[config.mk]
export PLATFORM = asap7
export DESIGN_NAME = rts_multichain_ctrl_flat
export DESIGN_NICKNAME = d
export VERILOG_FILES = /design/src/rtl/rts_multichain_ctrl_if.sv /design/src/rtl/rts_multichain_ctrl.sv /design/src/flat_wrapper.sv
export SDC_FILE = /design/constraint.sdc
export NUM_CORES = 1
export LEC_CHECK = 0
export BUFFER_PORTS_ARGS = -buffer_cell BUFx4_ASAP7_75t_R
export CAP_MARGIN = 20
export CORE_MARGIN = 2.5
export CORE_UTILIZATION = 62
export CORNER = TC
export CTS_CLUSTER_SIZE = 30
export DETAILED_ROUTE_END_ITERATION = 6
export PLACE_DENSITY = 0.88
export SYNTH_ARGS = -nofsm -noshare
export SYNTH_HDL_FRONTEND = slang
export SYNTH_SLANG_ARGS = --single-unit
[constraint.sdc]
# times in ps, capacitances in fF
create_clock -name clk -period 560 [get_ports clk]
set_input_delay 28 -clock clk [delete_from_list [all_inputs] [get_ports clk]]
set_output_delay 28 -clock clk [all_outputs]
set_load 5 [all_outputs]
[src/rtl/rts_multichain_ctrl_if.sv]
// Operand/handshake bundle for rts_multichain_ctrl.
// The signature compare signals exist only when RTS_SIG_COMPARE_EN is defined.
interface rts_multichain_ctrl_if #(
  parameter int SHIFT_W    = 8,
  parameter int ROUND_W    = 16,
  parameter int NUM_CHAINS = 4,
  parameter int SIG_W      = 16
);
  logic                  start;
  logic [SHIFT_W-1:0]    shiftCnt;
  logic [ROUND_W-1:0]    numRounds;
  logic [NUM_CHAINS-1:0] chainMask;
  logic                  NbarT;
  logic                  internalRst;
  logic                  PRPG_En;
  logic                  MISR_En;
  logic [NUM_CHAINS-1:0] SRSG_En;
  logic [NUM_CHAINS-1:0] SISA_En;
  logic                  busy;
  logic                  done;
  logic [ROUND_W-1:0]    roundIdx;
`ifdef RTS_SIG_COMPARE_EN
  logic [SIG_W-1:0]      sigIn;
  logic [SIG_W-1:0]      goldenSig;
  logic                  pass;
  logic                  fail;

  modport master (
    output start, shiftCnt, numRounds, chainMask, sigIn, goldenSig,
    input  NbarT, internalRst, PRPG_En, MISR_En, SRSG_En, SISA_En,
    input  busy, done, roundIdx, pass, fail
  );
  modport slave (
    input  start, shiftCnt, numRounds, chainMask, sigIn, goldenSig,
    output NbarT, internalRst, PRPG_En, MISR_En, SRSG_En, SISA_En,
    output busy, done, roundIdx, pass, fail
  );
`else
  modport master (
    output start, shiftCnt, numRounds, chainMask,
    input  NbarT, internalRst, PRPG_En, MISR_En, SRSG_En, SISA_En,
    input  busy, done, roundIdx
  );
  modport slave (
    input  start, shiftCnt, numRounds, chainMask,
    output NbarT, internalRst, PRPG_En, MISR_En, SRSG_En, SISA_En,
    output busy, done, roundIdx
  );
`endif
endinterface

[src/rtl/rts_multichain_ctrl.sv]
// Multi-chain RTS BIST sequencer with start/busy/done handshake.
// Define RTS_SIG_COMPARE_EN to add the on-chip golden-signature comparator.
module rts_multichain_ctrl #(
  parameter int SHIFT_W    = 8,
  parameter int ROUND_W    = 16,
  parameter int NUM_CHAINS = 4,
  parameter int SIG_W      = 16
) (
  input  logic                 clk,
  input  logic                 rst,
  rts_multichain_ctrl_if.slave bus
);

  typedef enum logic [2:0] {
    IDLE    = 3'd0,
    INIT    = 3'd1,
    SHIFT   = 3'd2,
    CAPTURE = 3'd3,
    UNLOAD  = 3'd4,
    DONE    = 3'd5
  } state_e;

  state_e                state_q, state_d;
  logic [SHIFT_W-1:0]    s_last_q, s_last_d;
  logic [SHIFT_W-1:0]    shift_cnt_q, shift_cnt_d;
  logic [ROUND_W-1:0]    rounds_q, rounds_d;
  logic [ROUND_W-1:0]    round_idx_q, round_idx_d;
  logic [NUM_CHAINS-1:0] mask_q, mask_d;
  logic                  accept_s, shift_last_s, round_last_s;

  logic                  nbar_t_s, internal_rst_s, prpg_en_s, misr_en_s, busy_s, done_s;
  logic [NUM_CHAINS-1:0] srsg_en_s, sisa_en_s;

  assign accept_s     = (state_q == IDLE) && bus.start;
  assign shift_last_s = (shift_cnt_q == s_last_q);
  // CAPTURE is only reachable with rounds_q >= 1, so the decrement never wraps.
  assign round_last_s = (round_idx_q == (rounds_q - ROUND_W'(1)));

  // State register.
  always_ff @(posedge clk) begin
    if (rst) begin
      state_q <= IDLE;
    end else begin
      state_q <= state_d;
    end
  end

  // Next-state decode.
  always_comb begin
    state_d = state_q;
    case (state_q)
      IDLE:    if (bus.start)               state_d = INIT;    else state_d = IDLE;
      INIT:    if (rounds_q == ROUND_W'(0)) state_d = DONE;    else state_d = SHIFT;
      SHIFT:   if (shift_last_s)            state_d = CAPTURE; else state_d = SHIFT;
      CAPTURE: if (round_last_s)            state_d = UNLOAD;  else state_d = SHIFT;
      UNLOAD:  if (shift_last_s)            state_d = DONE;    else state_d = UNLOAD;
      DONE:    state_d = IDLE;
      default: state_d = IDLE;
    endcase
  end

  // Operand latches and shift/round counters.
  always_comb begin
    s_last_d    = s_last_q;
    rounds_d    = rounds_q;
    mask_d      = mask_q;
    shift_cnt_d = SHIFT_W'(0);
    round_idx_d = round_idx_q;
    if (accept_s) begin
      // Store S-1 so a zero shift count behaves as a single shift cycle.
      s_last_d = (bus.shiftCnt == SHIFT_W'(0)) ? SHIFT_W'(0) : (bus.shiftCnt - SHIFT_W'(1));
      rounds_d = bus.numRounds;
      mask_d   = bus.chainMask;
    end else begin
      s_last_d = s_last_q;
      rounds_d = rounds_q;
      mask_d   = mask_q;
    end
    if (((state_q == SHIFT) || (state_q == UNLOAD)) && !shift_last_s) begin
      shift_cnt_d = shift_cnt_q + SHIFT_W'(1);
    end else begin
      shift_cnt_d = SHIFT_W'(0);
    end
    case (state_q)
      CAPTURE:    round_idx_d = round_idx_q + ROUND_W'(1);
      IDLE, DONE: round_idx_d = ROUND_W'(0);
      default:    round_idx_d = round_idx_q;
    endcase
  end

  // Datapath registers.
  always_ff @(posedge clk) begin
    if (rst) begin
      s_last_q    <= SHIFT_W'(0);
      rounds_q    <= ROUND_W'(0);
      mask_q      <= {NUM_CHAINS{1'b0}};
      shift_cnt_q <= SHIFT_W'(0);
      round_idx_q <= ROUND_W'(0);
    end else begin
      s_last_q    <= s_last_d;
      rounds_q    <= rounds_d;
      mask_q      <= mask_d;
      shift_cnt_q <= shift_cnt_d;
      round_idx_q <= round_idx_d;
    end
  end

  // Output decode from registered state.
  always_comb begin
    nbar_t_s       = 1'b0;
    internal_rst_s = 1'b0;
    prpg_en_s      = 1'b0;
    misr_en_s      = 1'b0;
    busy_s         = 1'b0;
    done_s         = 1'b0;
    srsg_en_s      = {NUM_CHAINS{1'b0}};
    sisa_en_s      = {NUM_CHAINS{1'b0}};
    case (state_q)
      INIT: begin
        internal_rst_s = 1'b1;
        busy_s         = 1'b1;
      end
      SHIFT: begin
        nbar_t_s  = 1'b1;
        srsg_en_s = mask_q;
        sisa_en_s = mask_q;
        busy_s    = 1'b1;
      end
      CAPTURE: begin
        prpg_en_s = 1'b1;
        misr_en_s = 1'b1;
        busy_s    = 1'b1;
      end
      UNLOAD: begin
        nbar_t_s  = 1'b1;
        sisa_en_s = mask_q;
        busy_s    = 1'b1;
      end
      DONE:    done_s   = 1'b1;
      default: nbar_t_s = 1'b0;
    endcase
  end

  assign bus.NbarT       = nbar_t_s;
  assign bus.internalRst = internal_rst_s;
  assign bus.PRPG_En     = prpg_en_s;
  assign bus.MISR_En     = misr_en_s;
  assign bus.SRSG_En     = srsg_en_s;
  assign bus.SISA_En     = sisa_en_s;
  assign bus.busy        = busy_s;
  assign bus.done        = done_s;
  assign bus.roundIdx    = round_idx_q;

`ifdef RTS_SIG_COMPARE_EN
  logic pass_q, pass_d, fail_q, fail_d;

  // Verdict is taken in DONE and held until the next accepted start.
  always_comb begin
    pass_d = pass_q;
    fail_d = fail_q;
    if (state_q == DONE) begin
      pass_d = (bus.sigIn == bus.goldenSig);
      fail_d = (bus.sigIn != bus.goldenSig);
    end else if (accept_s) begin
      pass_d = 1'b0;
      fail_d = 1'b0;
    end else begin
      pass_d = pass_q;
      fail_d = fail_q;
    end
  end

  // Verdict registers.
  always_ff @(posedge clk) begin
    if (rst) begin
      pass_q <= 1'b0;
      fail_q <= 1'b0;
    end else begin
      pass_q <= pass_d;
      fail_q <= fail_d;
    end
  end

  assign bus.pass = pass_q;
  assign bus.fail = fail_q;
`endif

endmodule

[src/flat_wrapper.sv]
// flat-port wrapper written by rule: the top's interface ports become plain ports
module rts_multichain_ctrl_flat 
#(
  parameter int SHIFT_W    = 8,
  parameter int ROUND_W    = 16,
  parameter int NUM_CHAINS = 4,
  parameter int SIG_W      = 16
)
  (clk, rst, bus_start, bus_shiftCnt, bus_numRounds, bus_chainMask, bus_NbarT, bus_internalRst, bus_PRPG_En, bus_MISR_En, bus_SRSG_En, bus_SISA_En, bus_busy, bus_done, bus_roundIdx);
  rts_multichain_ctrl_if #(.SHIFT_W(SHIFT_W), .ROUND_W(ROUND_W), .NUM_CHAINS(NUM_CHAINS), .SIG_W(SIG_W)) bus_i ();
  input  logic clk;
  input  logic rst;
  input wire logic [$bits(bus_i.start)-1:0] bus_start;
  input wire logic [$bits(bus_i.shiftCnt)-1:0] bus_shiftCnt;
  input wire logic [$bits(bus_i.numRounds)-1:0] bus_numRounds;
  input wire logic [$bits(bus_i.chainMask)-1:0] bus_chainMask;
  output wire logic [$bits(bus_i.NbarT)-1:0] bus_NbarT;
  output wire logic [$bits(bus_i.internalRst)-1:0] bus_internalRst;
  output wire logic [$bits(bus_i.PRPG_En)-1:0] bus_PRPG_En;
  output wire logic [$bits(bus_i.MISR_En)-1:0] bus_MISR_En;
  output wire logic [$bits(bus_i.SRSG_En)-1:0] bus_SRSG_En;
  output wire logic [$bits(bus_i.SISA_En)-1:0] bus_SISA_En;
  output wire logic [$bits(bus_i.busy)-1:0] bus_busy;
  output wire logic [$bits(bus_i.done)-1:0] bus_done;
  output wire logic [$bits(bus_i.roundIdx)-1:0] bus_roundIdx;
  assign bus_i.start = bus_start;
  assign bus_i.shiftCnt = bus_shiftCnt;
  assign bus_i.numRounds = bus_numRounds;
  assign bus_i.chainMask = bus_chainMask;
  assign bus_NbarT = bus_i.NbarT;
  assign bus_internalRst = bus_i.internalRst;
  assign bus_PRPG_En = bus_i.PRPG_En;
  assign bus_MISR_En = bus_i.MISR_En;
  assign bus_SRSG_En = bus_i.SRSG_En;
  assign bus_SISA_En = bus_i.SISA_En;
  assign bus_busy = bus_i.busy;
  assign bus_done = bus_i.done;
  assign bus_roundIdx = bus_i.roundIdx;
  rts_multichain_ctrl #(.SHIFT_W(SHIFT_W), .ROUND_W(ROUND_W), .NUM_CHAINS(NUM_CHAINS), .SIG_W(SIG_W)) u_core (.clk(clk), .rst(rst), .bus(bus_i));
endmodule
After elaboration in Yosys (flattened, before gate mapping)
Cells that the tools add are included.
- add/subtract/negate cells: 4
- eq/ne operators: 7
- reduce and logical (&&, ||, !) cells: 12
- bitwise operators: 1
- muxes and demuxes: 15
- operators with widths (kind ; count):
    16-bit case mux with 2 select lines ; 1
    16-bit by 1-bit adder with 16-bit output, second input constant ; 1
    16-bit equality test ; 1
    16-bit zero test ; 1
    16-bit by 1-bit subtractor with 16-bit output, second input constant ; 1
    3-bit case mux with 5 select lines ; 1
    8-bit by 1-bit adder with 8-bit output, second input constant ; 1
    8-bit equality test ; 1
    8-bit zero test ; 1
    1-bit 2-to-1 mux ; 8
    4-bit 2-to-1 mux ; 2
    8-bit 2-to-1 mux ; 1
    8-bit by 1-bit subtractor with 8-bit output, second input constant ; 1
    3-bit by 2-bit equality test with 1-bit output, second input constant ; 2
    3-bit equality test, second input constant ; 2
    3-bit 2-to-1 mux ; 2
    2-bit OR reduction ; 3
    4-bit OR reduction ; 1
    3-bit by 1-bit equality test with 1-bit output, second input constant ; 1
    3-bit zero test ; 1
    1-bit logical AND ; 2
    2-bit nonzero test ; 1
    1-bit zero test ; 1
    1-bit logical OR ; 1
    1-bit NOT ; 1
- word-level logic and storage cells: 45
- output and inout port bits: 30
- input bits: 31
- register bits: 55

Depth between registers and ports, before layout
Gate-level depths: netlist (run 1).
- word-level depth: 5
- mapped depth: 7
- depth with buffers taken out: 6

Worst setup path before layout (run 1)
OpenSTA, ideal clock, no wires.
- path kind: reg-to-reg
- start: reg u_core.rounds_q[1]
- end: reg u_core.state_q[2]
- arrival: 283.9 ps
- period minus slack after synthesis: 301.4 ps
- slack: 258.6 ps
- cell stages (with the launch flop): 8
- library setup time: 17.5 ps
- cells stage by stage: DFFHQNx1 > AND4x1 > BUFx3 > AND5x1 > XNOR2x2 > OA211x2 > AND5x1 > AO21x2
- longest elaborated chain between the ends: 4
- elaborated cells between the ends (all ways): 6
- ends and longest elaborated chain (what ; RTL line ; RTL):
    from (decl) ; rts_multichain_ctrl.sv:26 ; logic [ROUND_W-1:0] rounds_q, rounds_d;
    from (signal assigned) ; rts_multichain_ctrl.sv:101 ; rounds_q <= rounds_d;
    16-bit by 1-bit subtractor with 16-bit output ; rts_multichain_ctrl.sv:37 ; assign round_last_s = (round_idx_q == (rounds_q - ROUND_W'(1)));
    16-bit equality test ; rts_multichain_ctrl.sv:37 ;
    3-bit 2-to-1 mux ; rts_multichain_ctrl.sv:55 ; CAPTURE: if (round_last_s) state_d = UNLOAD; else state_d = SHIFT;
    3-bit case mux with 5 select lines * ; rts_multichain_ctrl.sv:51 ; case (state_q)
    to (signal assigned) ; rts_multichain_ctrl.sv:44 ; state_q <= state_d;
    to (decl) ; rts_multichain_ctrl.sv:23 ; state_e state_q, state_d;
Mark *: on every way between the ends. The rest lies on a longest branch, timed or not.
A chain may end at the register's enable or synchronous reset.

Final worst setup path (run 1)
- start: reg u_core.state_q[0]
- end: reg u_core.rounds_q[6]
- longest elaborated chain between the ends: 2
- ends and longest elaborated chain (what ; RTL line ; RTL):
    3-bit zero test ; rts_multichain_ctrl.sv:34 ; assign accept_s = (state_q == IDLE) && bus.start;
    1-bit logical AND ; rts_multichain_ctrl.sv:34 ;
Every way passes these cells.

==> results of run 1 <==
[per-layer routing]
| metal | part of all wire, % | GRT usage [%] | vias up |
|---|---|---|---|
| M7 | 0 | 0 | - |
| M6 | 0 | 0 | 0 |
| M5 | 2.3 | 1.344 | 0 |
| M4 | 15 | 4.001 | 25 |
| M3 | 42 | 10.35 | 211 |
| M2 | 41 | 13.53 | 1757 |
| M1 | - | - | 1365 |
[kinds of logic after synthesis]
family / Yosys count
and+or+nand+nor: 155
AOI/OAI and AO/OA: 61
DFF: 55
buffers and inverters: 46
xor gates and xnor gates: 39
adders and majority gates: 1
[metrics by stage]
step	power, mW	hold WS (ps)	setup slack [ps]
3_5_place_dp	0.2318	58.60	194.1
5_1_grt	0.2947	0.6595	173.3
4_1_cts	0.2857	0.03242	190.9
3_3_place_gp	0.2306	58.30	199.2
6_report	0.2851	3.211	188.8
2_1_floorplan	0.2172	39.88	258.6
[synthesized netlist by cell type (all sizes together)]
cell	n
AOI21	7
NAND2	39
AO221	2
AOI22	1
AO32	1
XOR2	12
NOR3	4
AOI221	1
NOR2	13
AND4	11
AO21	4
AND3	24
OAI21	6
DFFHQN	55
OR5	3
INV	29
OA211	26
OA21	10
BUF	17
MAJ	1
OR2	12
AND5	5
XNOR2	27
OR3	20
OR4	6
NAND3	2
AOI211	3
AND2	16
[worst max path at each step]
stage / cells after the start / end / slack (ps)
after floorplan: 7 / u_core.state_q[2] / 259
final: 5 / u_core.rounds_q[6] / 189
after global routing: 5 / u_core.rounds_q[6] / 173
after CTS: 5 / u_core.rounds_q[6] / 191
after global placement: 5 / u_core.rounds_q[6] / 199
after detailed placement: 5 / u_core.rounds_q[6] / 194
[layout by cell type (no fill, tap or decap), types with 12 or more instances in the layout]
cell type / Yosys / routed
AND3x1: 24 / 24
OR3x1: 20 / 20
OR2x2: 12 / 12
XNOR2x2: 24 / 24
OA211x2: 26 / 26
BUFx2: 15 / 23
BUFx4: 0 / 60
NOR2x1: 13 / 13
INVx1: 29 / 29
DFFHQNx1: 55 / 55
NAND2x1: 39 / 39
AND2x2: 14 / 14
XOR2x2: 12 / 12
[tightest hold or removal path, delay by kind of cell]
family | cells | cell delay [ps]
buffers and inverters | 2 | 43
AO/OA/AOI/OAI | 1 | 11
[area by class of cell]
type	count	area share [%]
clock inverters	1	0.1310
clock buffers	7	1.231
inverters	29	2.279
repair buffers	79	13.52
multi-input cells	256	50.77
flip-flops and latches	55	28.82
well taps	62	3.249
[sequential cells by signal, summed over array words and instances (netlist names)]
signal / flops
u_core.shift_cnt_q: 8
u_core.bus.roundIdx: 16
u_core.state_q: 3
u_core.rounds_q: 16
u_core.mask_q: 4
u_core.s_last_q: 8
[power by group]
group	leakage, nW	total (mW)	switching [mW]	internal [mW]
registers	12.2	0.140	0.0126	0.128
logic	38.6	0.0886	0.0404	0.0483
clock network	0.861	0.0562	0.0355	0.0206
==> flow_metrics.env, run 1 <==
export IMPL_vias=3358
export IMPL_design_die_area_um2=187.6
export IMPL_cts_repair_resized=0
export IMPL_chipHeight_um=13.70
export IMPL_crit_family="simple AND/OR/NAND/NOR gates"
export IMPL_clk_transition_reported_paths_ps=48
export IMPL_post_cts_hold_buffer_count=17
export IMPL_regArea_um2=16.04
export IMPL_totalWireLength_um=943
export IMPL_timing_slew_headroom_pct=25.60
export IMPL_synthAdderAreaFrac_pct=0.2799
export IMPL_grt_util_all_layers_pct=5.962
export IMPL_post_synth_instance_area_um2=46.89
export IMPL_numCtsBuffers=5
export IMPL_insertedDiodeCount=0
export IMPL_cts_tree="built"
export IMPL_critical_path_cell_chain="NAND2x1 > OR3x1 > BUFx3 > OR2x2 > OA211x2"
export IMPL_utilization_pct=76.96
export IMPL_drt_m2_wl_um=384
export IMPL_remaining_drcs=0
export IMPL_post_place_cells=463
export IMPL_setup_tns_ps=0
export IMPL_fin_cells=489
export IMPL_reg2reg_depth=5
export IMPL_antenna_violating_nets_post_route=0
export IMPL_synthesis_nets=388
export IMPL_syn_to_layout_area_delta_pct=18.69
export IMPL_timing_max_transition_violations_final=0
export IMPL_synthesized_area_fraction_occupied_by_ao_oa_aoi_and_oai_cells_pct=15.39
export IMPL_critPathLaunch="u_core.state_q[0]"
export IMPL_critical_path_buf_inv_count=1
export IMPL_yosysTopAreaCellShare_pct=34.20
export IMPL_hold_path_startpoint="rst"
export IMPL_max_cap_violations=0
export IMPL_timing_hold_worst_class="primary input to register"
export IMPL_power_static_leakage_nw=51.75
export IMPL_wl_per_cell_um=1.928
export IMPL_core_area_um2=72.32
export IMPL_cellPowerDensity_nw_per_um2=5124
export IMPL_grt_start_max_net_pins=31
export IMPL_vias_per_cell=6.867
export IMPL_placementRows=31
export IMPL_wl_m3_um=398
export IMPL_die_width_um=13.70
export IMPL_hold_violations=0
export IMPL_crit_reg2reg_capture="u_core.rounds_q[6]"
export IMPL_ir_worst_vdd_uv=1838
export IMPL_clk_root_buffer_cell="BUFx2"
export IMPL_place_hpwl_um=740.7
export IMPL_post_cts_setup_buffers=0
export IMPL_timing_critical_path_arrival_ps=419
export IMPL_netlist_instances=357
export IMPL_initial_utilization_pct=64.84
export IMPL_grt_setup_unrepaired="no"
export IMPL_worstPathRequired_ps=608
export IMPL_clkSinkCount=55
export IMPL_r2r_start="u_core.state_q[0]"
export IMPL_report_final_setup_viol=0
export IMPL_worstHoldPathCells=3
export IMPL_drt_first_pass_iters=3
export IMPL_status="finished, final reports clean"
export IMPL_ctsLongestPathBuffers=2
export IMPL_timing_worst_slew_pin_value_ps=238.1
export IMPL_period_share_pct=66.28
export IMPL_slowest_delay_ps=117
export IMPL_critical_path_slowest_cell="OR3x1"
export IMPL_endpoint_kind="register"
export IMPL_initialDrtViolationCount=117
export IMPL_post_synth_and_or_nand_nor_area_fraction_pct=31.16
export IMPL_worst_r2r_setup_slack_ps=189
export IMPL_worstSetupStartpointType="register"
export IMPL_synth_cell_type_count=34
export IMPL_cts_htree_levels=2
export IMPL_postSynthAreaPerCell_um2=0.1313
export IMPL_fin_area_um2=55.65
export IMPL_first_global_vias=3071
export IMPL_synth_comb_area_leader="simple AND/OR/NAND/NOR gates"
export IMPL_grt_overflow_total=0
export IMPL_nFillCells=347
export IMPL_final_layout_size_suffix_gt1_share_pct=44.50
export IMPL_seq_area_frac_synth_pct=34.20
export IMPL_period_needed_ps=371.2
export IMPL_cp_max_fo=30
export IMPL_multi_input_gate_area_in_the_final_layout_um2=28.26
export IMPL_min_to="u_core.s_last_q[1]"
export IMPL_place_congestion=0.5464
export IMPL_yosys_register_bits=55
export IMPL_io_buffers=60
export IMPL_grt_first_pass_wirelength_um=1517
export IMPL_setup_worst_path_class="register to register"
export IMPL_synthTopCellsByArea="DFFHQNx1, XNOR2x2, NAND2x1"
export IMPL_synth_top_cell_by_area="DFFHQNx1"
export IMPL_clk_insertion_delay_late_ps=60
export IMPL_route_m4_wl_um=137
export IMPL_max_clock_freq_mhz=2694
export IMPL_worst_clock_skew_ps=6.467
export IMPL_synth_xor_xnor_area_share_pct=13.43
export IMPL_number_of_nets_in_the_layout=457
export IMPL_placed_area_um2=53.58
export IMPL_design_portCount=61
export IMPL_yosys_warnings=1
(Power assumes the default switching activity.)
==> run 2, diff against run 1 <==
Settings changed: ABC_AREA set to 1, CORE_UTILIZATION 62 to 58, PLACE_DENSITY 0.88 to 0.82.
Clock period 560 ps to 380 ps, I/O delays scaled along.
==> run 2 against run 1 <==
Against the previous run:
- register-to-register slack got worse by 150 ps
- combinational power grew to 2.8 times the previous value
- synthesized cell count is 17% higher
- sequential share of layout area down 2.9 points
- non-clock buffer count up 23
- power up 91%
- wire length rose by 8.7%
- global-route usage increased by 0.054 points
- design area up 11%
- cell count grew 19%
- critical endpoint is now bus_busy
==> flow_metrics.env, run 2 <==
export IMPL_worstPathRequired_ps=361
export IMPL_wl_m3_um=494
export IMPL_total_switching_power_uw=213.7
export IMPL_timing_max_transition_violations_final=0
export IMPL_remaining_drcs=0
export IMPL_insertedDiodeCount=0
export IMPL_yosys_warnings=1
export IMPL_power_static_leakage_nw=55.45
export IMPL_wl_per_cell_um=1.767
export IMPL_io_buffers=60
export IMPL_postSynthAreaPerCell_um2=0.1231
export IMPL_synthesis_nets=449
export IMPL_setup_tns_ps=0
export IMPL_seq_area_frac_synth_pct=31.18
export IMPL_initialDrtViolationCount=66
export IMPL_synth_cell_type_count=31
export IMPL_grt_start_max_net_pins=31
export IMPL_clk_root_buffer_cell="BUFx2"
export IMPL_synthTopCellsByArea="DFFHQNx1, NAND2x1, NOR2x1"
export IMPL_vias=3683
export IMPL_grt_util_all_layers_pct=6.016
export IMPL_critical_path_sink="bus_busy"
export IMPL_report_final_setup_viol=0
export IMPL_vias_per_cell=6.350
export IMPL_postLayoutSetupSlackWorst_ps=33.34
export IMPL_worstSetupStartpointType="register"
export IMPL_placementRows=34
export IMPL_status="finished, final reports clean"
export IMPL_crit_reg2reg_capture="u_core.state_q[1]"
export IMPL_design_portCount=61
export IMPL_critical_path_slowest_cell="DFFHQNx1"
export IMPL_layout_cells_most_common_list="BUFx4, DFFHQNx1, NAND2x1"
export IMPL_place_congestion=0.5774
export IMPL_route_m4_wl_um=119
export IMPL_timing_hold_worst_class="primary input to register"
export IMPL_reg2reg_depth=11
export IMPL_final_layout_size_suffix_gt1_share_pct=41.02
export IMPL_grt_setup_unrepaired="no"
export IMPL_period_share_pct=91.23
export IMPL_cellPowerDensity_nw_per_um2=8786
export IMPL_initial_utilization_pct=59.98
export IMPL_cts_tree="built"
export IMPL_dp_slack_ps=51.81
export IMPL_critical_path_cell_chain="INVx1 > OR3x1 > AND2x4 > INVx1 > AO21x1 > BUFx4"
export IMPL_totalWireLength_um=1025
export IMPL_core_area_um2=85.76
export IMPL_r2r_start="u_core.rounds_q[0]"
export IMPL_utilization_pct=72.27
export IMPL_slowest_delay_ps=78
export IMPL_power_internal_uw=330.8
export IMPL_endpoint_kind="output pin"
export IMPL_cp_max_fo=6
export IMPL_clkSinkCount=55
export IMPL_numCtsBuffers=5
export IMPL_place_hpwl_um=823.2
export IMPL_syn_to_layout_area_delta_pct=20.49
export IMPL_postSynth_asyncResetShare_pct=0
export IMPL_netlist_top_cells_count="DFFHQNx1, NAND2x1, INVx1"
export IMPL_worstHoldPathCells=4
export IMPL_timing_critical_path_arrival_ps=328
export IMPL_power_clock_fraction_pct=14.5
export IMPL_hold_violations=0
export IMPL_drt_m2_wl_um=369
export IMPL_path_depth=6
export IMPL_yosysTopAreaCellShare_pct=31.18
export IMPL_timing_slew_headroom_pct=71.15
export IMPL_clk_transition_reported_paths_ps=54
export IMPL_path_common_cell="INVx1"
export IMPL_worst_r2r_setup_slack_ps=40
export IMPL_cts_htree_levels=2
export IMPL_whs_ps=4.288
export IMPL_crit_family="simple AND/OR/NAND/NOR gates"
export IMPL_ir_worst_vdd_uv=3011
export IMPL_sw_frac_of_total_pct=39.24
export IMPL_grt_overflow_total=0
export IMPL_synth_most_common_cell="DFFHQNx1"
export IMPL_chipHeight_um=14.42
export IMPL_worst_clock_skew_ps=7.263
export IMPL_synth_top_flop_cell="DFFHQNx1"
export IMPL_netlist_instances=418
export IMPL_die_width_um=14.42
export IMPL_fin_cells=580
export IMPL_layout_commonest_cell="BUFx4"
export IMPL_seqPwrFrac_pct=40.3
export IMPL_ctsLongestPathBuffers=2
export IMPL_design_die_area_um2=207.9
export IMPL_setup_worst_path_class="register to output pin"
export IMPL_cts_repair_resized=0
export IMPL_grt_first_pass_wirelength_um=1663
export IMPL_number_of_nets_in_the_layout=542
export IMPL_synth_top_cell_by_area="DFFHQNx1"
export IMPL_combinationalPowerShare_pct=45.2
export IMPL_timing_worst_slew_pin_value_ps=92.31
export IMPL_first_global_vias=3528
export IMPL_period_needed_ps=346.7
export IMPL_antenna_violating_nets_post_route=0
export IMPL_yosys_register_bits=55
export IMPL_critical_path_buf_inv_count=3
export IMPL_critPathLaunch="u_core.state_q[2]"
export IMPL_post_synth_instance_area_um2=51.44
export IMPL_post_place_cells=536
export IMPL_clk_insertion_delay_late_ps=62
export IMPL_max_clock_freq_mhz=2885
export IMPL_max_cap_violations=0
export IMPL_drt_first_pass_iters=4
[run 2: cell types whose count changed in the layout (fill, tap and decap cells not counted), moves of 8 or more]
| cell | change |
|---|---|
| NOR2x1 | +28 |
| INVx1 | +19 |
| BUFx2 | +18 |
| AO21x1 | +15 |
| NAND2x1 | +15 |
| OR3x1 | -15 |
| AOI21x1 | +13 |
| XNOR2x2 | -12 |
| OA21x2 | +11 |
| OR2x2 | -10 |
| OA211x2 | -9 |
| AND4x1 | -8 |
[run 2: power by group through the flow]
stage | Clock (mW) | Combinational (mW) | Sequential (mW)
floorplan | 0 | 0.216 | 0.221
global placement | 0 | 0.237 | 0.228
global route | 0.0844 | 0.258 | 0.221
finish | 0.0788 | 0.246 | 0.220
CTS | 0.0799 | 0.245 | 0.220
detailed placement | 0 | 0.239 | 0.228
[run 2: through the flow]
step / area (um2) / power (mW)
floorplan: 51.44 / 0.4369
global placement: 58.70 / 0.4647
detailed placement: 58.70 / 0.4669
CTS: 61.69 / 0.5453
global route: 61.98 / 0.5639
finish: 61.98 / 0.5446
[run 2: worst min-delay path, stage by stage]
cell and delay (ps):
BUFx4 21, XOR2x2 27, NAND2x1 12, AOI21x1 10
[run 2: cells by family after synthesis]
logic type,Yosys count,share of synthesized area [%]
xor+xnor,31,9.722
simple gates,175,32.85
compound gates,91,19.27
buf+inv,66,6.973
flops,55,31.18
[run 2: how the worst min path moves through the flow]
stage	start	to	slack [ps]
floorplan	bus_numRounds[6]	u_core.rounds_q[6]	26
global placement	bus_numRounds[3]	u_core.rounds_q[3]	54
detailed placement	bus_numRounds[2]	u_core.rounds_q[2]	54
CTS	bus_shiftCnt[2]	u_core.s_last_q[2]	1
global route	bus_numRounds[13]	u_core.rounds_q[13]	0.08
finish	bus_shiftCnt[5]	u_core.s_last_q[5]	4
[run 2: area by class of cell]
type | count | area [um2]
fill | 417 | 23.78
sequential | 55 | 16.04
timing repair buffer | 102 | 9.273
tap | 68 | 1.983
multi-input combinational | 297 | 31.81
clock inverter | 3 | 0.2916
inverter | 50 | 2.216
clock buffer | 5 | 0.3645
[run 2: per-layer routing]
metal  global-route usage, %  part of all wire (%)
M4                     3.044                    12
M3                     12.24                    48
M5                     1.569                   4.0
M7                         0                     0
M2                     12.30                    36
M6                         0                     0
[run 2: what timing repair did]
action / in CTS / in global routing
setup buffers: 0 / 0
endpoints found under the hold margin: 27 / 4
hold buffers: 32 / 4
